Note: the PDK is modified. The flow below ran on ASAP7 with modified .lib files, in which the cells' delays, pin capacitances and power were randomly rescaled. The results are therefore not those of the original ASAP7. The other PDK files (.lef, .gds, wire RC) are unchanged.

`config.mk`:
```
export PLATFORM = asap7
export DESIGN_NAME = bbox_tracker
export DESIGN_NICKNAME = d
export VERILOG_FILES = /design/src/rtl/bbox_pkg.sv /design/src/rtl/bbox_accum.sv /design/src/rtl/bbox_tracker.sv
export SDC_FILE = /design/constraint.sdc
export NUM_CORES = 2
export LEC_CHECK = 0
export BUFFER_PORTS_ARGS = -buffer_cell BUFx4_ASAP7_75t_R
export CORE_UTILIZATION = 50
export CORNER = TC
export CTS_CLUSTER_DIAMETER = 30
export DETAILED_ROUTE_END_ITERATION = 7
export GPL_TIMING_DRIVEN = 1
export PLACE_DENSITY = 0.7
export SLEW_MARGIN = 20
export SYNTH_ARGS = -nofsm -noshare
export SYNTH_HDL_FRONTEND = slang
export SYNTH_SLANG_ARGS = --single-unit
export TC_NLDM_LIB_FILES = /design/modified/asap7sc7p5t_AO_RVT_TT_nldm_211120.lib /design/modified/asap7sc7p5t_INVBUF_RVT_TT_nldm_220122.lib /design/modified/asap7sc7p5t_OA_RVT_TT_nldm_211120.lib /design/modified/asap7sc7p5t_SIMPLE_RVT_TT_nldm_211120.lib /design/modified/asap7sc7p5t_SEQ_RVT_TT_nldm_220123.lib
```
`constraint.sdc`:
```
# times in ps, capacitances in fF
create_clock -name clk -period 1284 [get_ports clk]
set_input_delay 385.2 -clock clk [delete_from_list [all_inputs] [get_ports clk]]
set_output_delay 385.2 -clock clk [all_outputs]
set_load 1 [all_outputs]
```
`src/rtl/bbox_pkg.sv`:
```
// Shared constants, FSM state type and message word packing for the bbox tracker.
package bbox_pkg;

    localparam logic [31:0] MSG_HDR = 32'hAAAA_AAAA;
    localparam logic [15:0] TRL_TAG = 16'hBBBB;

    typedef enum logic [1:0] {
        IDLE,
        HDR,
        CH,
        TRL
    } msg_state_t;

    // An invalid channel reports an empty box so the CPU never sees stale coordinates.
    function automatic logic [31:0] pack_ch_word(
        input logic        valid,
        input logic [14:0] x_min,
        input logic [15:0] x_max
    );
        return valid ? {1'b1, x_min, x_max} : 32'h0;
    endfunction

endpackage

```
`src/rtl/bbox_accum.sv`:
```
// Per-channel bounding-box accumulator: running x/y min/max and a saturating hit count.
module bbox_accum #(
    parameter int CW = 11
) (
    input  logic          clk,
    input  logic          reset,
    input  logic          init_i,
    input  logic          upd_i,
    input  logic [CW-1:0] x_i,
    input  logic [CW-1:0] y_i,
    output logic [CW-1:0] x_min_o,
    output logic [CW-1:0] x_max_o,
    output logic [CW-1:0] y_min_o,
    output logic [CW-1:0] y_max_o,
    output logic [15:0]   count_o
);

    logic [CW-1:0] x_min_q, x_min_d;
    logic [CW-1:0] x_max_q, x_max_d;
    logic [CW-1:0] y_min_q, y_min_d;
    logic [CW-1:0] y_max_q, y_max_d;
    logic [15:0]   count_q, count_d;

    always_comb begin
        // NOTE: every next-state signal takes its hold value first so no path leaves it unassigned (no latch).
        x_min_d = x_min_q;
        x_max_d = x_max_q;
        y_min_d = y_min_q;
        y_max_d = y_max_q;
        count_d = count_q;
        if (init_i) begin
            x_min_d = '1;
            x_max_d = '0;
            y_min_d = '1;
            y_max_d = '0;
            count_d = '0;
        end else if (upd_i) begin
            if (x_i < x_min_q) x_min_d = x_i;
            if (x_i > x_max_q) x_max_d = x_i;
            if (y_i < y_min_q) y_min_d = y_i;
            if (y_i > y_max_q) y_max_d = y_i;
            if (count_q != 16'hFFFF) count_d = count_q + 16'd1;
        end
    end

    always_ff @(posedge clk) begin
        // NOTE: sequential state uses non-blocking assignments so all registers see pre-edge values.
        if (reset) begin
            x_min_q <= '1;
            x_max_q <= '0;
            y_min_q <= '1;
            y_max_q <= '0;
            count_q <= '0;
        end else begin
            x_min_q <= x_min_d;
            x_max_q <= x_max_d;
            y_min_q <= y_min_d;
            y_max_q <= y_max_d;
            count_q <= count_d;
        end
    end

    assign x_min_o = x_min_q;
    assign x_max_o = x_max_q;
    assign y_min_o = y_min_q;
    assign y_max_o = y_max_q;
    assign count_o = count_q;

endmodule

```
`src/rtl/bbox_tracker.sv`:
```
// N-channel colour bounding-box tracker with ROI, validity threshold and a frame-paced
// message writer that emits header, one word per channel and a sequence trailer.
module bbox_tracker
    import bbox_pkg::*;
#(
    parameter int N_CH       = 6,
    parameter int CW         = 11,
    parameter int FIFO_DEPTH = 256,
    parameter int FIFO_AW    = 8
) (
    input  logic               clk,
    input  logic               reset,
    input  logic               pix_valid,
    input  logic               pix_sop,
    input  logic               pix_eop,
    input  logic               pix_is_video,
    input  logic [CW-1:0]      pix_x,
    input  logic [CW-1:0]      pix_y,
    input  logic [N_CH-1:0]    pix_hit,
    input  logic [CW-1:0]      roi_left,
    input  logic [CW-1:0]      roi_right,
    input  logic [CW-1:0]      roi_top,
    input  logic [CW-1:0]      roi_bottom,
    input  logic [15:0]        min_pixels,
    input  logic [7:0]         msg_interval,
    input  logic [FIFO_AW:0]   fifo_usedw,
    output logic [31:0]        msg_data,
    output logic               msg_wr,
    output logic [N_CH*CW-1:0] box_left,
    output logic [N_CH*CW-1:0] box_right,
    output logic [N_CH*CW-1:0] box_top,
    output logic [N_CH*CW-1:0] box_bottom,
    output logic [N_CH-1:0]    box_valid,
    output logic               frame_done,
    output logic               busy
);

    localparam int IDX_W = (N_CH > 1) ? $clog2(N_CH) : 1;
    localparam logic [IDX_W-1:0] LAST_IDX = IDX_W'(N_CH - 1);
    // A message is only started when the whole burst is guaranteed to fit.
    localparam logic [FIFO_AW:0] USEDW_LIMIT = (FIFO_AW + 1)'(FIFO_DEPTH - (N_CH + 2));

    logic            in_roi;
    logic            acc_init;
    logic            acc_take;
    logic            video_eop;
    logic [N_CH-1:0] hit_sel;
    logic [N_CH-1:0] valid_now;

    logic [CW-1:0] acc_xmin  [N_CH];
    logic [CW-1:0] acc_xmax  [N_CH];
    logic [CW-1:0] acc_ymin  [N_CH];
    logic [CW-1:0] acc_ymax  [N_CH];
    logic [15:0]   acc_count [N_CH];

    assign in_roi    = (pix_x >= roi_left) && (pix_x <= roi_right) &&
                       (pix_y >= roi_top)  && (pix_y <= roi_bottom);
    assign acc_init  = pix_valid & pix_sop;
    assign acc_take  = pix_valid & ~pix_sop & in_roi;
    assign video_eop = pix_valid & pix_eop & pix_is_video;

    always_comb begin
        hit_sel = '0;
        for (int i = N_CH - 1; i >= 0; i--) begin
            if (pix_hit[i]) begin
                hit_sel    = '0;
                hit_sel[i] = 1'b1;
            end
        end
    end

    for (genvar g = 0; g < N_CH; g++) begin : g_acc
        bbox_accum #(.CW(CW)) u_accum (
            .clk     (clk),
            .reset   (reset),
            .init_i  (acc_init),
            .upd_i   (acc_take & hit_sel[g]),
            .x_i     (pix_x),
            .y_i     (pix_y),
            .x_min_o (acc_xmin[g]),
            .x_max_o (acc_xmax[g]),
            .y_min_o (acc_ymin[g]),
            .y_max_o (acc_ymax[g]),
            .count_o (acc_count[g])
        );
        assign valid_now[g] = (acc_count[g] >= min_pixels);
    end

    // Overlay boxes: latched from pre-edge accumulators, so the eop pixel never contributes.
    logic [N_CH*CW-1:0] box_left_q, box_right_q, box_top_q, box_bottom_q;
    logic [N_CH-1:0]    box_valid_q;
    logic               frame_done_q;

    always_ff @(posedge clk) begin
        if (reset) begin
            box_left_q   <= '0;
            box_right_q  <= '0;
            box_top_q    <= '0;
            box_bottom_q <= '0;
            box_valid_q  <= '0;
            frame_done_q <= 1'b0;
        end else begin
            frame_done_q <= video_eop;
            if (video_eop) begin
                for (int i = 0; i < N_CH; i++) begin
                    box_left_q[i*CW +: CW]   <= acc_xmin[i];
                    box_right_q[i*CW +: CW]  <= acc_xmax[i];
                    box_top_q[i*CW +: CW]    <= acc_ymin[i];
                    box_bottom_q[i*CW +: CW] <= acc_ymax[i];
                end
                box_valid_q <= valid_now;
            end
        end
    end

    msg_state_t       state_q;
    logic [IDX_W-1:0] idx_q;
    logic [IDX_W-1:0] nxt_idx;
    logic [31:0]      msg_data_q;
    logic             msg_wr_q;
    logic             busy_q;
    logic [7:0]       frm_cnt_q;
    logic [7:0]       frm_reload;
    logic [15:0]      seq_q;
    logic             start_ok;
    logic             msg_start;

    logic [N_CH-1:0] snap_valid_q;
    logic [CW-1:0]   snap_xmin_q [N_CH];
    logic [CW-1:0]   snap_xmax_q [N_CH];
    logic [15:0]     snap_seq_q;
    logic [31:0]     ch_words    [N_CH];

    assign nxt_idx    = idx_q + IDX_W'(1);
    assign frm_reload = (msg_interval == 8'd0) ? 8'd0 : msg_interval - 8'd1;
    assign start_ok   = (frm_cnt_q == 8'd0) && (state_q == IDLE) && (fifo_usedw <= USEDW_LIMIT);
    assign msg_start  = video_eop & start_ok;

    // NOTE: snapshot registers carry no reset; they are always written on msg_start before the FSM reads them.
    always_ff @(posedge clk) begin
        if (msg_start) begin
            snap_valid_q <= valid_now;
            snap_seq_q   <= seq_q;
            for (int i = 0; i < N_CH; i++) begin
                snap_xmin_q[i] <= acc_xmin[i];
                snap_xmax_q[i] <= acc_xmax[i];
            end
        end
    end

    always_comb begin
        for (int i = 0; i < N_CH; i++) begin
            ch_words[i] = pack_ch_word(snap_valid_q[i], 15'(snap_xmin_q[i]), 16'(snap_xmax_q[i]));
        end
    end

    // Each state names the word currently presented on msg_data.
    always_ff @(posedge clk) begin
        if (reset) begin
            state_q    <= IDLE;
            idx_q      <= '0;
            msg_data_q <= '0;
            msg_wr_q   <= 1'b0;
            busy_q     <= 1'b0;
            frm_cnt_q  <= '0;
            seq_q      <= '0;
        end else begin
            if (video_eop) begin
                seq_q <= seq_q + 16'd1;
                if (start_ok)               frm_cnt_q <= frm_reload;
                else if (frm_cnt_q != 8'd0) frm_cnt_q <= frm_cnt_q - 8'd1;
            end
            case (state_q)
                IDLE: begin
                    if (msg_start) begin
                        state_q    <= HDR;
                        msg_data_q <= MSG_HDR;
                        msg_wr_q   <= 1'b1;
                        busy_q     <= 1'b1;
                    end
                end
                HDR: begin
                    state_q    <= CH;
                    idx_q      <= '0;
                    msg_data_q <= ch_words[0];
                end
                CH: begin
                    if (idx_q == LAST_IDX) begin
                        state_q    <= TRL;
                        msg_data_q <= {TRL_TAG, snap_seq_q};
                    end else begin
                        idx_q      <= nxt_idx;
                        msg_data_q <= ch_words[nxt_idx];
                    end
                end
                TRL: begin
                    state_q    <= IDLE;
                    msg_data_q <= '0;
                    msg_wr_q   <= 1'b0;
                    busy_q     <= 1'b0;
                end
                default: begin
                    state_q  <= IDLE;
                    msg_wr_q <= 1'b0;
                    busy_q   <= 1'b0;
                end
            endcase
        end
    end

    assign msg_data   = msg_data_q;
    assign msg_wr     = msg_wr_q;
    assign busy       = busy_q;
    assign frame_done = frame_done_q;
    assign box_left   = box_left_q;
    assign box_right  = box_right_q;
    assign box_top    = box_top_q;
    assign box_bottom = box_bottom_q;
    assign box_valid  = box_valid_q;

endmodule
```
`asap7_excerpts/config.mk`:
```
# Excerpt of asap7/config.mk
# A value set with ?= is a default, which the design's own settings replace.
export DONT_USE_CELLS          = *x1p*_ASAP7* *xp*_ASAP7*
export DONT_USE_CELLS          += SDF* ICG*
export IO_PLACER_H             ?= M4
export IO_PLACER_V             ?= M5
export PLACE_DENSITY ?= 0.60
export MIN_ROUTING_LAYER       ?= M2
export MIN_CLK_ROUTING_LAYER   ?= M4
export MAX_ROUTING_LAYER       ?= M7
```
`asap7_excerpts/tech.lef`:
```
# Excerpt of asap7/lef/asap7_tech_1x_201209.lef
LAYER M1
  TYPE ROUTING ;
  DIRECTION VERTICAL ;
  PITCH 0.036 ;
  WIDTH 0.018 ;
END M1
LAYER M2
  TYPE ROUTING ;
  DIRECTION HORIZONTAL ;
  WIDTH 0.018 ;
  PITCH 0.045 0.036 ;
END M2
LAYER M3
  TYPE ROUTING ;
  DIRECTION VERTICAL ;
  PITCH 0.036 ;
  WIDTH 0.018 ;
END M3
LAYER M4
  TYPE ROUTING ;
  DIRECTION HORIZONTAL ;
  PITCH 0.048 ;
  WIDTH 0.024 ;
END M4
LAYER M5
  TYPE ROUTING ;
  DIRECTION VERTICAL ;
  PITCH 0.048 ;
  WIDTH 0.024 ;
END M5
LAYER M6
  TYPE ROUTING ;
  DIRECTION HORIZONTAL ;
  PITCH 0.064 ;
  WIDTH 0.032 ;
END M6
LAYER M7
  TYPE ROUTING ;
  DIRECTION VERTICAL ;
  PITCH 0.064 ;
  WIDTH 0.032 ;
  TYPE ROUTING ;
  DIRECTION VERTICAL ;
END M7
# Excerpt of asap7/lef/asap7sc7p5t_28_R_1x_220121a.lef
SITE asap7sc7p5t
  CLASS CORE ;
  SIZE 0.054 BY 0.270 ;
END asap7sc7p5t
```
`asap7_excerpts/setRC.tcl`:
```
# Excerpt of asap7/setRC.tcl
# Resistance in kohm and capacitance in fF, per um of wire. Final timing uses extracted values instead.
set_layer_rc -layer M2 -resistance 4.62311E-02 -capacitance 1.84542E-01
set_layer_rc -layer M3 -resistance 3.63251E-02 -capacitance 1.53955E-01
set_layer_rc -layer M4 -resistance 2.03083E-02 -capacitance 1.89434E-01
set_layer_rc -layer M5 -resistance 1.93005E-02 -capacitance 1.71593E-01
set_layer_rc -layer M6 -resistance 1.18619E-02 -capacitance 1.76146E-01
set_layer_rc -layer M7 -resistance 1.25311E-02 -capacitance 1.47030E-01
set_wire_rc -signal -resistance 3.23151E-02 -capacitance 1.73323E-01
set_wire_rc -clock -resistance 5.13971E-02 -capacitance 1.44549E-01
```
`asap7_excerpts/modified/cells.lib`:
```
/* Modified .lib (not the original ASAP7 values) */
/* An excerpt, not the whole library; the values are the modified ones that the flow read. It holds,
   for a selection of cell families, the type with the most total area after synthesis. It also
   covers part of the worst setup path after layout. Some of that path's arcs have their delay
   table, with only the index points near the path's slews and loads. Further tables are examples,
   with their first few index points only. Units and nominal conditions, the same in each file, are
   given once. Other cells, attributes and tables are omitted. */
/* /design/modified/asap7sc7p5t_AO_RVT_TT_nldm_211120.lib (modified) */
library (asap7sc7p5t_AO_RVT_TT_nldm_211120) {
  delay_model : table_lookup;
  capacitive_load_unit (1,ff);
  leakage_power_unit : "1pW";
  time_unit : "1ps";
  voltage_unit : "1V";
  nom_voltage : 0.7;
  lu_table_template (delay_template_7x7_x1) {
    variable_1 : input_net_transition;
    variable_2 : total_output_net_capacitance;
  }
  cell (AO21x1_ASAP7_75t_R) {
    area : 0.08748;
    pin (Y) {
      direction : output;
      function : "(A1 * A2) + (B)";
      timing () {
        related_pin : "A1";
        timing_sense : positive_unate;
        timing_type : combinational;
        cell_rise (delay_template_7x7_x1) {
          index_1 ("10, 20, 40");
          index_2 ("2.88, 5.76");
          values ( \
            "29.9689, 42.6367", \
            "32.2456, 44.9181", \
            "35.9483, 48.7259" \
          );
        }
      }
    }
    pin (A1) {
      direction : input;
      capacitance : 0.472621;
    }
    pin (A2) {
      direction : input;
      capacitance : 0.484517;
    }
    pin (B) {
      direction : input;
      capacitance : 0.485126;
    }
  }
  cell (AOI21x1_ASAP7_75t_R) {
    area : 0.11664;
    leakage_power () {
      value : 67.2883;
    }
    pin (Y) {
      direction : output;
      function : "(!A1 * !B) + (!A2 * !B)";
      timing () {
        related_pin : "A1";
        timing_sense : negative_unate;
        timing_type : combinational;
        cell_rise (delay_template_7x7_x1) {
          index_1 ("80, 160");
          index_2 ("0.36, 0.72, 1.44");
          values ( \
            "19.4172, 22.6581, 28.2205", \
            "24.9383, 28.9872, 36.5193" \
          );
        }
      }
    }
    pin (A1) {
      direction : input;
      capacitance : 0.945642;
    }
    pin (A2) {
      direction : input;
      capacitance : 0.818796;
    }
    pin (B) {
      direction : input;
      capacitance : 0.964215;
    }
  }
}
/* /design/modified/asap7sc7p5t_INVBUF_RVT_TT_nldm_220122.lib (modified) */
library (asap7sc7p5t_INVBUF_RVT_TT_nldm_211120) {
  lu_table_template (delay_template_7x7_x1) {
    variable_1 : input_net_transition;
    variable_2 : total_output_net_capacitance;
  }
  cell (BUFx2_ASAP7_75t_R) {
    area : 0.0729;
    leakage_power () {
      value : 107.777;
    }
    pin (Y) {
      direction : output;
      function : "A";
    }
    pin (A) {
      direction : input;
      capacitance : 0.657163;
    }
  }
  cell (BUFx4_ASAP7_75t_R) {
    area : 0.10206;
    pin (Y) {
      direction : output;
      function : "A";
      timing () {
        related_pin : "A";
        timing_sense : positive_unate;
        timing_type : combinational;
        cell_fall (delay_template_7x7_x1) {
          index_1 ("5, 10");
          index_2 ("23.04, 46.08");
          values ( \
            "44.2188, 62.6652", \
            "45.8276, 64.2851" \
          );
        }
      }
    }
    pin (A) {
      direction : input;
      capacitance : 0.662664;
    }
  }
  cell (INVx1_ASAP7_75t_R) {
    area : 0.04374;
    leakage_power () {
      value : 20.9751;
    }
    pin (Y) {
      direction : output;
      function : "!A";
      timing () {
        related_pin : "A";
        timing_sense : negative_unate;
        timing_type : combinational;
        cell_rise (delay_template_7x7_x1) {
          index_1 ("20, 40, 80");
          index_2 ("5.76, 11.52");
          values ( \
            "33.4312, 56.6931", \
            "41.1608, 64.3884", \
            "55.9492, 80.2918" \
          );
        }
      }
    }
    pin (A) {
      direction : input;
      capacitance : 0.545537;
    }
  }
}
/* /design/modified/asap7sc7p5t_OA_RVT_TT_nldm_211120.lib (modified) */
library (asap7sc7p5t_OA_RVT_TT_nldm_211120) {
  lu_table_template (delay_template_7x7_x1) {
    variable_1 : input_net_transition;
    variable_2 : total_output_net_capacitance;
  }
  power_lut_template (power_template_7x7_x1) {
    variable_1 : input_transition_time;
    variable_2 : total_output_net_capacitance;
  }
  cell (OA211x2_ASAP7_75t_R) {
    area : 0.11664;
    leakage_power () {
      value : 110.912;
    }
    pin (Y) {
      direction : output;
      function : "(A1 * B * C) + (A2 * B * C)";
      timing () {
        related_pin : "A1";
        timing_sense : positive_unate;
        timing_type : combinational;
        cell_rise (delay_template_7x7_x1) {
          index_1 ("5, 10, 20");
          index_2 ("1.44, 2.88, 5.76");
          values ( \
            "19.7974, 22.948, 28.2084", \
            "20.8577, 24.0124, 29.2665", \
            "23.1869, 26.3301, 31.5687" \
          );
        }
      }
      internal_power () {
        related_pin : "C";
        when : "(!A1 * A2 * B)";
        rise_power (power_template_7x7_x1) {
          index_1 ("5, 10");
          index_2 ("1.44, 2.88, 5.76");
          values ( \
            "0.248133, 0.256284, 0.266697", \
            "0.245534, 0.253868, 0.264997" \
          );
        }
      }
    }
    pin (A1) {
      direction : input;
      capacitance : 0.571068;
    }
    pin (A2) {
      direction : input;
      capacitance : 0.604782;
    }
    pin (B) {
      direction : input;
      capacitance : 0.46076;
    }
    pin (C) {
      direction : input;
      capacitance : 0.473211;
    }
  }
}
/* /design/modified/asap7sc7p5t_SIMPLE_RVT_TT_nldm_211120.lib (modified) */
library (asap7sc7p5t_SIMPLE_RVT_TT_nldm_211120) {
  lu_table_template (delay_template_7x7_x1) {
    variable_1 : input_net_transition;
    variable_2 : total_output_net_capacitance;
  }
  power_lut_template (power_template_7x7_x1) {
    variable_1 : input_transition_time;
    variable_2 : total_output_net_capacitance;
  }
  cell (AND3x1_ASAP7_75t_R) {
    area : 0.08748;
    leakage_power () {
      value : 66.5016;
    }
    pin (Y) {
      direction : output;
      function : "(A * B * C)";
      timing () {
        related_pin : "A";
        timing_sense : positive_unate;
        timing_type : combinational;
        cell_rise (delay_template_7x7_x1) {
          index_1 ("5, 10, 20");
          index_2 ("0.72, 1.44, 2.88");
          values ( \
            "15.7703, 18.4936, 23.151", \
            "16.7033, 19.4607, 24.0646", \
            "18.7669, 21.445, 26.0942" \
          );
        }
      }
    }
    pin (A) {
      direction : input;
      capacitance : 0.518984;
    }
    pin (B) {
      direction : input;
      capacitance : 0.486653;
    }
    pin (C) {
      direction : input;
      capacitance : 0.486015;
    }
  }
  cell (MAJx2_ASAP7_75t_R) {
    area : 0.13122;
    leakage_power () {
      value : 116.018;
    }
    pin (Y) {
      direction : output;
      function : "(A * B) + (A * C) + (B * C)";
      timing () {
        related_pin : "A";
        timing_sense : positive_unate;
        timing_type : combinational;
        cell_rise (delay_template_7x7_x1) {
          index_1 ("5, 10, 20");
          index_2 ("1.44, 2.88, 5.76");
          values ( \
            "15.4826, 18.23, 22.8947", \
            "16.5365, 19.2784, 23.943", \
            "18.8476, 21.5787, 26.2427" \
          );
        }
      }
    }
    pin (A) {
      direction : input;
      capacitance : 0.615547;
    }
    pin (B) {
      direction : input;
      capacitance : 1.16154;
    }
    pin (C) {
      direction : input;
      capacitance : 0.98778;
    }
  }
  cell (NAND2x1_ASAP7_75t_R) {
    area : 0.08748;
    leakage_power () {
      value : 44.7054;
    }
    pin (Y) {
      direction : output;
      function : "(!A) + (!B)";
      timing () {
        related_pin : "B";
        timing_sense : negative_unate;
        timing_type : combinational;
        cell_rise (delay_template_7x7_x1) {
          index_1 ("160, 320");
          index_2 ("5.76, 11.52");
          values ( \
            "84.0601, 117.991", \
            "116.226, 163.38" \
          );
        }
      }
      internal_power () {
        related_pin : "B";
        rise_power (power_template_7x7_x1) {
          index_1 ("5, 10, 20");
          index_2 ("0.72, 1.44");
          values ( \
            "0.226857, 0.235881", \
            "0.217932, 0.225003", \
            "0.209104, 0.214483" \
          );
        }
      }
    }
    pin (A) {
      direction : input;
      capacitance : 0.92087;
    }
    pin (B) {
      direction : input;
      capacitance : 0.921008;
    }
  }
  cell (NOR2x1_ASAP7_75t_R) {
    area : 0.08748;
    leakage_power () {
      value : 66.4709;
    }
    pin (Y) {
      direction : output;
      function : "(!A * !B)";
    }
    pin (A) {
      direction : input;
      capacitance : 1.07146;
    }
    pin (B) {
      direction : input;
      capacitance : 1.08838;
    }
  }
  cell (NOR3x1_ASAP7_75t_R) {
    area : 0.16038;
    pin (Y) {
      direction : output;
      function : "(!A * !B * !C)";
      timing () {
        related_pin : "A";
        timing_sense : negative_unate;
        timing_type : combinational;
        cell_fall (delay_template_7x7_x1) {
          index_1 ("80, 160");
          index_2 ("11.52, 23.04");
          values ( \
            "65.1507, 99.8053", \
            "87.6663, 126.512" \
          );
        }
      }
    }
    pin (A) {
      direction : input;
      capacitance : 1.40795;
    }
    pin (B) {
      direction : input;
      capacitance : 1.36768;
    }
    pin (C) {
      direction : input;
      capacitance : 1.32166;
    }
  }
  cell (OR3x1_ASAP7_75t_R) {
    area : 0.08748;
    leakage_power () {
      value : 54.3326;
    }
    pin (Y) {
      direction : output;
      function : "(A) + (B) + (C)";
      timing () {
        related_pin : "A";
        timing_sense : positive_unate;
        timing_type : combinational;
        cell_rise (delay_template_7x7_x1) {
          index_1 ("5, 10");
          index_2 ("0.72, 1.44, 2.88");
          values ( \
            "14.103, 17.3469, 23.5115", \
            "15.8792, 19.117, 25.2914" \
          );
        }
      }
    }
    pin (A) {
      direction : input;
      capacitance : 0.733471;
    }
    pin (B) {
      direction : input;
      capacitance : 0.685797;
    }
    pin (C) {
      direction : input;
      capacitance : 0.686152;
    }
  }
  cell (TIELOx1_ASAP7_75t_R) {
    area : 0.04374;
    leakage_power () {
      value : 0.72846;
    }
    pin (L) {
      direction : output;
      function : "0";
    }
  }
  cell (XNOR2x2_ASAP7_75t_R) {
    area : 0.16038;
    leakage_power () {
      value : 144.288;
    }
    pin (Y) {
      direction : output;
      function : "(A * B) + (!A * !B)";
      timing () {
        related_pin : "A";
        timing_sense : positive_unate;
        timing_type : combinational;
        when : "B";
        cell_rise (delay_template_7x7_x1) {
          index_1 ("5, 10");
          index_2 ("1.44, 2.88, 5.76");
          values ( \
            "26.8129, 31.338, 39.109", \
            "28.2266, 32.7511, 40.5236" \
          );
        }
      }
    }
    pin (A) {
      direction : input;
      capacitance : 0.84621;
    }
    pin (B) {
      direction : input;
      capacitance : 0.818103;
    }
  }
}
/* /design/modified/asap7sc7p5t_SEQ_RVT_TT_nldm_220123.lib (modified) */
library (asap7sc7p5t_SEQ_RVT_TT_nldm_220123) {
  lu_table_template (delay_template_7x7) {
    variable_1 : input_net_transition;
    variable_2 : total_output_net_capacitance;
  }
  power_lut_template (passive_power_template_7x1) {
    variable_1 : input_transition_time;
  }
  cell (DFFHQNx1_ASAP7_75t_R) {
    area : 0.2916;
    leakage_power () {
      value : 85.0027;
    }
    pin (QN) {
      direction : output;
      function : "IQN";
      timing () {
        related_pin : "CLK";
        timing_sense : non_unate;
        timing_type : rising_edge;
        cell_rise (delay_template_7x7) {
          index_1 ("5, 10, 20");
          index_2 ("0.72, 1.44");
          values ( \
            "47.8233, 52.7937", \
            "49.5835, 54.5595", \
            "52.907, 57.8844" \
          );
        }
      }
    }
    pin (CLK) {
      direction : input;
      capacitance : 0.441504;
      internal_power () {
        when : "(!D * !QN)";
        fall_power (passive_power_template_7x1) {
          index_1 ("5, 10");
          values ( \
            "0.631221, 0.627446" \
          );
        }
      }
    }
    pin (D) {
      direction : input;
      capacitance : 0.519704;
    }
    ff (IQN,IQNN) {
      clocked_on : "CLK";
      next_state : "!D";
    }
  }
}
```
Results with the modified .lib:
# Yosys cells after proc, flatten, opt, wreduce, memory -nomap -nowiden
# Memories as Yosys holds them, arrays and structs flattened.
# Index checks and enable logic that the tools add are counted.
# word_totals
ram_bits	132
input_bits	111
word_cells	196
memories	2
reg_bits	715
# classes
bitwise_logic	14
eq_ne	13
n_reduce_logical	47
muxes	30
addsub	10
n_lt_le_gt_ge	36
# mem_list
memory	words	width	read_ports	rd_ports_with_merged_regs	wr	line	source
snap_xmax_q	6	11	6	0	6	bbox_tracker.sv:130	logic [CW-1:0] snap_xmax_q [N_CH];
snap_xmin_q	6	11	6	0	6	bbox_tracker.sv:129	logic [CW-1:0] snap_xmin_q [N_CH];
# op_table
operator	n
$mux W32	10
$gt A11 B11 Y1	12
$lt A11 B11 Y1	12
$pmux W32 S4	1
$add A16 B1 Y16 const B	7
$bmux W32 S3	1
$ge A16 B16 Y1	6
$ne A16 B16 Y1 const B	6
$reduce_and A2 Y1	34
$mux W6	6
$mux W8	3
$ge A11 B11 Y1	2
$le A11 B11 Y1	2
$logic_not A8 Y1	2
$sub A8 B1 Y8 const B	2
$and A1 B1 Y1	12
$le A9 B8 Y1 const B	1
$pmux W2 S4	1
$reduce_bool A8 Y1	1
$ne A2 B2 Y1 const B	3
$pmux W3 S2	1
$reduce_bool A2 Y1	3
$logic_and A1 B1 Y1	5
$eq A2 B2 Y1 const B	2
12 further kinds	15

# Longest topological paths before layout
# logic_depth
ltp_word	8
mapped_depth	13

# Modules after synthesis
# A second synthesis with hierarchy kept.
# hier_totals
cells_unflattened	5104
area_unflattened_um2	646.579
# by_module_without_submodules
mod	cells_each	n_inst	area_per_inst_um2	seq_area_each_um2
bbox_tracker	2590	1	335.938	141.426
bbox_accum	419	6	51.774	17.496

# Worst setup path after synthesis
# OpenSTA, ideal clock, no wires.
# synth_path
path_kind	input to register
from	in pix_eop
to	reg seq_q[15]
path_stages	9
required_ps	1270.8
path_buffers	0
arrival_ps	765.8
setup_slack_ps	504.9
path_cell_list	NAND3x1 OR4x1 OR4x1 OR3x1 OR3x1 OR3x1 OR4x1 XOR2x2 AND2x2
# synth_between
elab_chain_len	2
# synth_lines
element	line	source
from (decl)	bbox_tracker.sv:15	input logic pix_eop,
$and A1 B1 Y1 (2 in a row)	bbox_tracker.sv:60	assign video_eop = pix_valid & pix_eop & pix_is_video;
to (signal assigned)	bbox_tracker.sv:169	seq_q <= seq_q + 16'd1;
to (decl)	bbox_tracker.sv:124	logic [15:0] seq_q;
# Every way passes these cells.
# A chain may end at the register's enable or synchronous reset.

# Worst setup path after layout
# layout_path
from	in pix_x[2]
to	reg g_acc[5].u_accum.y_min_q[10]
# layout_between
elab_chain_len	7
word_cells_on_any_way	8
cone_classes	order compare: 2; bitwise: 2; reduce/logical: 4
# layout_lines
element	line	source
from (decl)	bbox_tracker.sv:17	input logic [CW-1:0] pix_x,
$ge A11 B11 Y1 or $le A11 B11 Y1 (tied branches)	bbox_tracker.sv:56	assign in_roi = (pix_x >= roi_left) && (pix_x <= roi_right) &&
$logic_and A1 B1 Y1 * (2 in a row)	bbox_tracker.sv:56	
$logic_and A1 B1 Y1 *	bbox_tracker.sv:57	(pix_y >= roi_top) && (pix_y <= roi_bottom);
$and A1 B1 Y1 *	bbox_tracker.sv:59	assign acc_take = pix_valid & ~pix_sop & in_roi;
$and A1 B1 Y1 *	bbox_tracker.sv:77	.upd_i (acc_take & hit_sel[g]),
$reduce_and A2 Y1 (no source line) *	n/a	
to (signal assigned)	bbox_accum.sv:57	y_min_q <= y_min_d;
to (decl)	bbox_accum.sv:20	logic [CW-1:0] y_min_q, y_min_d;
# Every way passes the cells marked *; elsewhere a longest branch is shown, timed or not.

# Use of the excerpt's cells after synthesis
# synth_cell_usage
cell	n	area_um2
DFFHQNx1	845	246.402
OA211x2	413	48.172
NAND2x1	502	43.915
BUFx2	377	27.483
INVx1	584	25.544
AND3x1	269	23.532
AOI21x1	173	20.179
AO21x1	219	19.158
OR3x1	176	15.396
MAJx2	78	10.235
NOR2x1	99	8.661
XNOR2x2	46	7.377
NOR3x1	19	3.047
TIELOx1	1	0.044
other types (32)	1135	138.787
total	4936	637.933

# Cell delays on the worst setup path of the routed design
# Extracted parasitics: loads include the wires, and delays are computed at the effective capacitance, not at the whole load.
# layout_path_start
path_kind	input to register
port_arrival_ps	385.2
# layout_arcs
cell	arc	edge_in_out	input_wire_delay_ps	input_slew_ps	load_cap_fF	cell_delay_ps	out_arrival_ps
BUFx4	A->Y	fall->fall	0.1	0.3	26.55	37.1	422.4
INVx1	A->Y	fall->rise	12.5	68.8	11.36	73.6	508.6
AO22x1	B2->Y	rise->rise	3.0	116.7	0.87	46.4	558.1
AO31x2	B->Y	rise->rise	0.1	18.0	0.75	27.9	586.0
AO222x2	B1->Y	rise->rise	0.1	11.5	0.65	27.6	613.7
AO21x1	A1->Y	rise->rise	0.1	13.3	3.94	35.0	648.8
AOI211x1	A1->Y	rise->fall	0.7	44.1	15.48	117.1	766.6
NAND2x1	B->Y	fall->rise	3.0	232.7	8.06	113.7	883.3
NOR3x1	A->Y	rise->fall	2.4	140.2	12.26	83.8	969.5
AOI21x1	A1->Y	fall->rise	0.7	104.0	0.69	24.3	994.4
# layout_path_end
arrival_ps	994.5
required_ps	1363.0
setup_slack_ps	368.6

Results with the modified .lib:
==> impl_metrics.json <==
{
  "outcome": "finished, final reports clean",
  "switching_share_pct": 25.4,
  "drive_above_1_share_pct": 35.4,
  "n_antenna_cell": 0,
  "drtIter0Drc": 1483,
  "grtUsageTotal_pct": 13.8,
  "postCtsHoldBufs": 0,
  "fin_crit_sh_pct": 71.3,
  "ys_ff_latch": 845,
  "cap_violations": 0,
  "yosysTopAreaCell": "DFFHQNx1",
  "antenna_left": 0,
  "avgSynthCellArea_um2": 0.129,
  "crit_path_start_kind": "primary input",
  "r2r-start": "g_acc[4].u_accum.count_o[0]$_SDFFE_PP0P_",
  "grt_pass1_wl_um": 24600,
  "period_minus_slack_ps": 915,
  "fin_cells": 5403,
  "fill_cells": 6403,
  "gr-total-overflow": 0,
  "via_per_inst": 8.68,
  "synthTopCellsByCount": "DFFHQNx1, INVx1, NAND2x1",
  "power.density_mw_per_mm2": 3060,
  "wirelength_um": 17100,
  "syn_inst": 4936,
  "required_ps": 1363,
  "grt_max_degree": 212,
  "vias": 46922,
  "total_power_mw": 2.10,
  "critPathArrivalTime_ps": 994,
  "finalInstanceArea_um2": 684,
  "clk_path_buf_depth": 3,
  "start_util_pct": 50.6,
  "r2r_cells": 9,
  "clkPwrFrac_pct": 26.8,
  "crit_type": "primary input to flop",
  "rows": 131,
  "whs_path_depth": 1,
  "crit_fanout": 30,
  "endpoint_kind": "flop",
  "slew_headroom_pct": 22.4,
  "hold_start": "snap_seq_q[15]$_DFFE_PP_",
  "p_comb_share_pct": 23.7,
  "clkTransAtPathRegs_ps": 16,
  "io_pins": 416,
  "pwr-share-seq_pct": 49.5,
  "synth_nets": 5047,
  "p_switching_uw": 532,
  "synth_ff_type": "DFFHQNx1",
  "synth_area_leaders": "DFFHQNx1, OA211x2, NAND2x1",
  "cts_setup_buffers": 0,
  "finalHoldViolations": 0,
  "firstDrtPassIters": 5,
  "yosys.area_share.simple_pct": 20.4,
  "wire_per_inst_um": 3.17,
  "cts_tree": "done",
  "grt_pass1_vias": 40031,
  "yosysTopAreaCellShare_pct": 38.6,
  "synthToLayoutAreaGrowth_pct": 7.30,
  "synth_warnings": 1,
  "async_flop_share_pct": 0,
  "tns_ps": 0,
  "numCtsBuffers": 40,
  "fmax_ghz": 1.09,
  "leakage_nw": 372,
  "m2Wirelength_um": 6360,
  "r2r-end": "g_acc[4].u_accum.count_o[11]$_SDFFE_PP0P_",
  "synth_comb_area_leader": "compound AO/OA/AOI/OAI gates",
  "portBuffers": 414,
  "final-setup-viol-count": 0,
  "gp_congestion": 0.594,
  "yosys.area_share.adder_pct": 1.60,
  "largest_reg_flops": 96,
  "wl_m3_um": 8200,
  "synth_area_um2": 638,
  "r2r_slack_ps": 721,
  "dp_hpwl_um": 12000,
  "die_h_um": 37.7,
  "clkLatencyLatePin_ps": 106,
  "fp.coreArea_mm2": 0.00126,
  "chipWidth_um": 37.7,
  "synth_compound_area_share_pct": 28.7,
  "ys_types": 46,
  "h-tree-depth": 2,
  "synth_seq_area_share_pct": 38.6,
  "cts_sinks": 845,
  "holdPathEnd": "snap_seq_q[15]$_DFFE_PP_",
  "root_buffer": "BUFx8",
  "yosys.area_share.xor_xnor_pct": 2.19,
  "ir_drop_uv": 1520,
  "finClkSkew_ps": 13.5,
  "slew_viol_final": 0,
  "num-nets-final": 5155,
  "dp.cells": 5316,
  "die-area_mm2": 0.00142,
  "rsz0062_at_grt": "false",
  "drcViolationCount": 0,
  "intPower_mw": 1.56,
  "worstHoldPathType": "flop to flop",
  "post_cts_resized": 0,
  "m4_length_um": 1970,
  "post_dp_cell_area_um2": 664,
  "yosysMostFrequentCell": "DFFHQNx1",
  "worst_pin_slew_ps": 248
}
-- critical path, cell delays in order --
cell,delay [ps]
BUFx4,37
INVx1,74
AO22x1,46
AO31x2,28
AO222x2,28
AO21x1,35
AOI211x1,117
NAND2x1,114
NOR3x1,84
AOI21x1,24
-- cells by family (layout without fill, tap and decap cells) --
group	count (synthesis)	in the layout
and+or+nand+nor	1435	1435
buffers and inverters	966	1105
xor gates and xnor gates	87	87
AOI/OAI and AO/OA	1524	1524
other	1	1
DFF	845	845
adders and majority gates	78	78
-- power by group through the flow --
stage / clock, mW / combinational (mW) / sequential [mW]
after floorplan: 0 / 0.407 / 1.05
after global placement: 0 / 0.487 / 1.07
after CTS: 0.563 / 0.490 / 1.04
after detailed placement: 0 / 0.489 / 1.07
after global routing: 0.584 / 0.513 / 1.04
final: 0.562 / 0.498 / 1.04
-- final cells by class --
cell class                 instances  area [µm²]  share of cell area (%)
timing repair buffer             448        49.1                    7.18
clock buffer                      55        14.1                    2.05
multi-input combinational       3124         338                    49.3
clock inverter                    18        2.11                   0.309
inverter                         584        25.6                    3.74
sequential                       845         246                    36.0
tap                              328        9.56                    1.40
tie                                1      0.0437                 0.00639
-- how the worst max path moves through the flow --
stage | start | endpoint
6_report | pix_x[2] | g_acc[5].u_accum.y_min_o[10]$_SDFFE_PP1P_
3_5_place_dp | pix_x[2] | g_acc[5].u_accum.y_max_o[3]$_SDFFE_PP0P_
2_1_floorplan | pix_eop | seq_q[15]$_SDFFE_PP0P_
5_1_grt | pix_x[2] | g_acc[5].u_accum.y_min_o[6]$_SDFFE_PP1P_
3_3_place_gp | pix_x[2] | g_acc[0].u_accum.x_min_o[7]$_SDFFE_PP1P_
4_1_cts | pix_x[2] | g_acc[5].u_accum.y_max_o[3]$_SDFFE_PP0P_
-- through the flow --
stage | utilization [%] | hold WS, ps | worst slack (ps)
detailed placement | 52.7 | 54.1 | 297
global route | 54.3 | 54.7 | 373
global placement | 52.7 | 53.3 | 301
finish | 54.3 | 53.7 | 369
CTS | 54.0 | 54.0 | 408
floorplan | - | 51.6 | 505
-- placed cells by master, fill, tap and decap left out, drive strengths merged, types with 46 or more instances in the layout --
| cell type | instances |
|---|---|
| OA21 | 265 |
| AND4 | 47 |
| OA211 | 413 |
| DFFHQN | 845 |
| BUF | 503 |
| AOI21 | 173 |
| AO22 | 64 |
| OAI21 | 49 |
| AND2 | 148 |
| INV | 600 |
| AND3 | 269 |
| AO221 | 56 |
| AO21 | 227 |
| MAJ | 78 |
| OR2 | 89 |
| XNOR2 | 46 |
| OA22 | 105 |
| NOR2 | 99 |
| OR3 | 176 |
| NAND2 | 502 |
-- routing by layer --
layer / up-vias / share of wire (%) / track usage (%)
M1: 17445 / - / -
M2: 25913 / 37 / 32.4
M3: 3153 / 48 / 27.5
M4: 407 / 11 / 4.35
M5: 4 / 3.5 / 2.96
M6: 0 / 0.041 / 0
M7: - / 0 / 0
No activity file was read; power rests on OpenSTA's default activity.
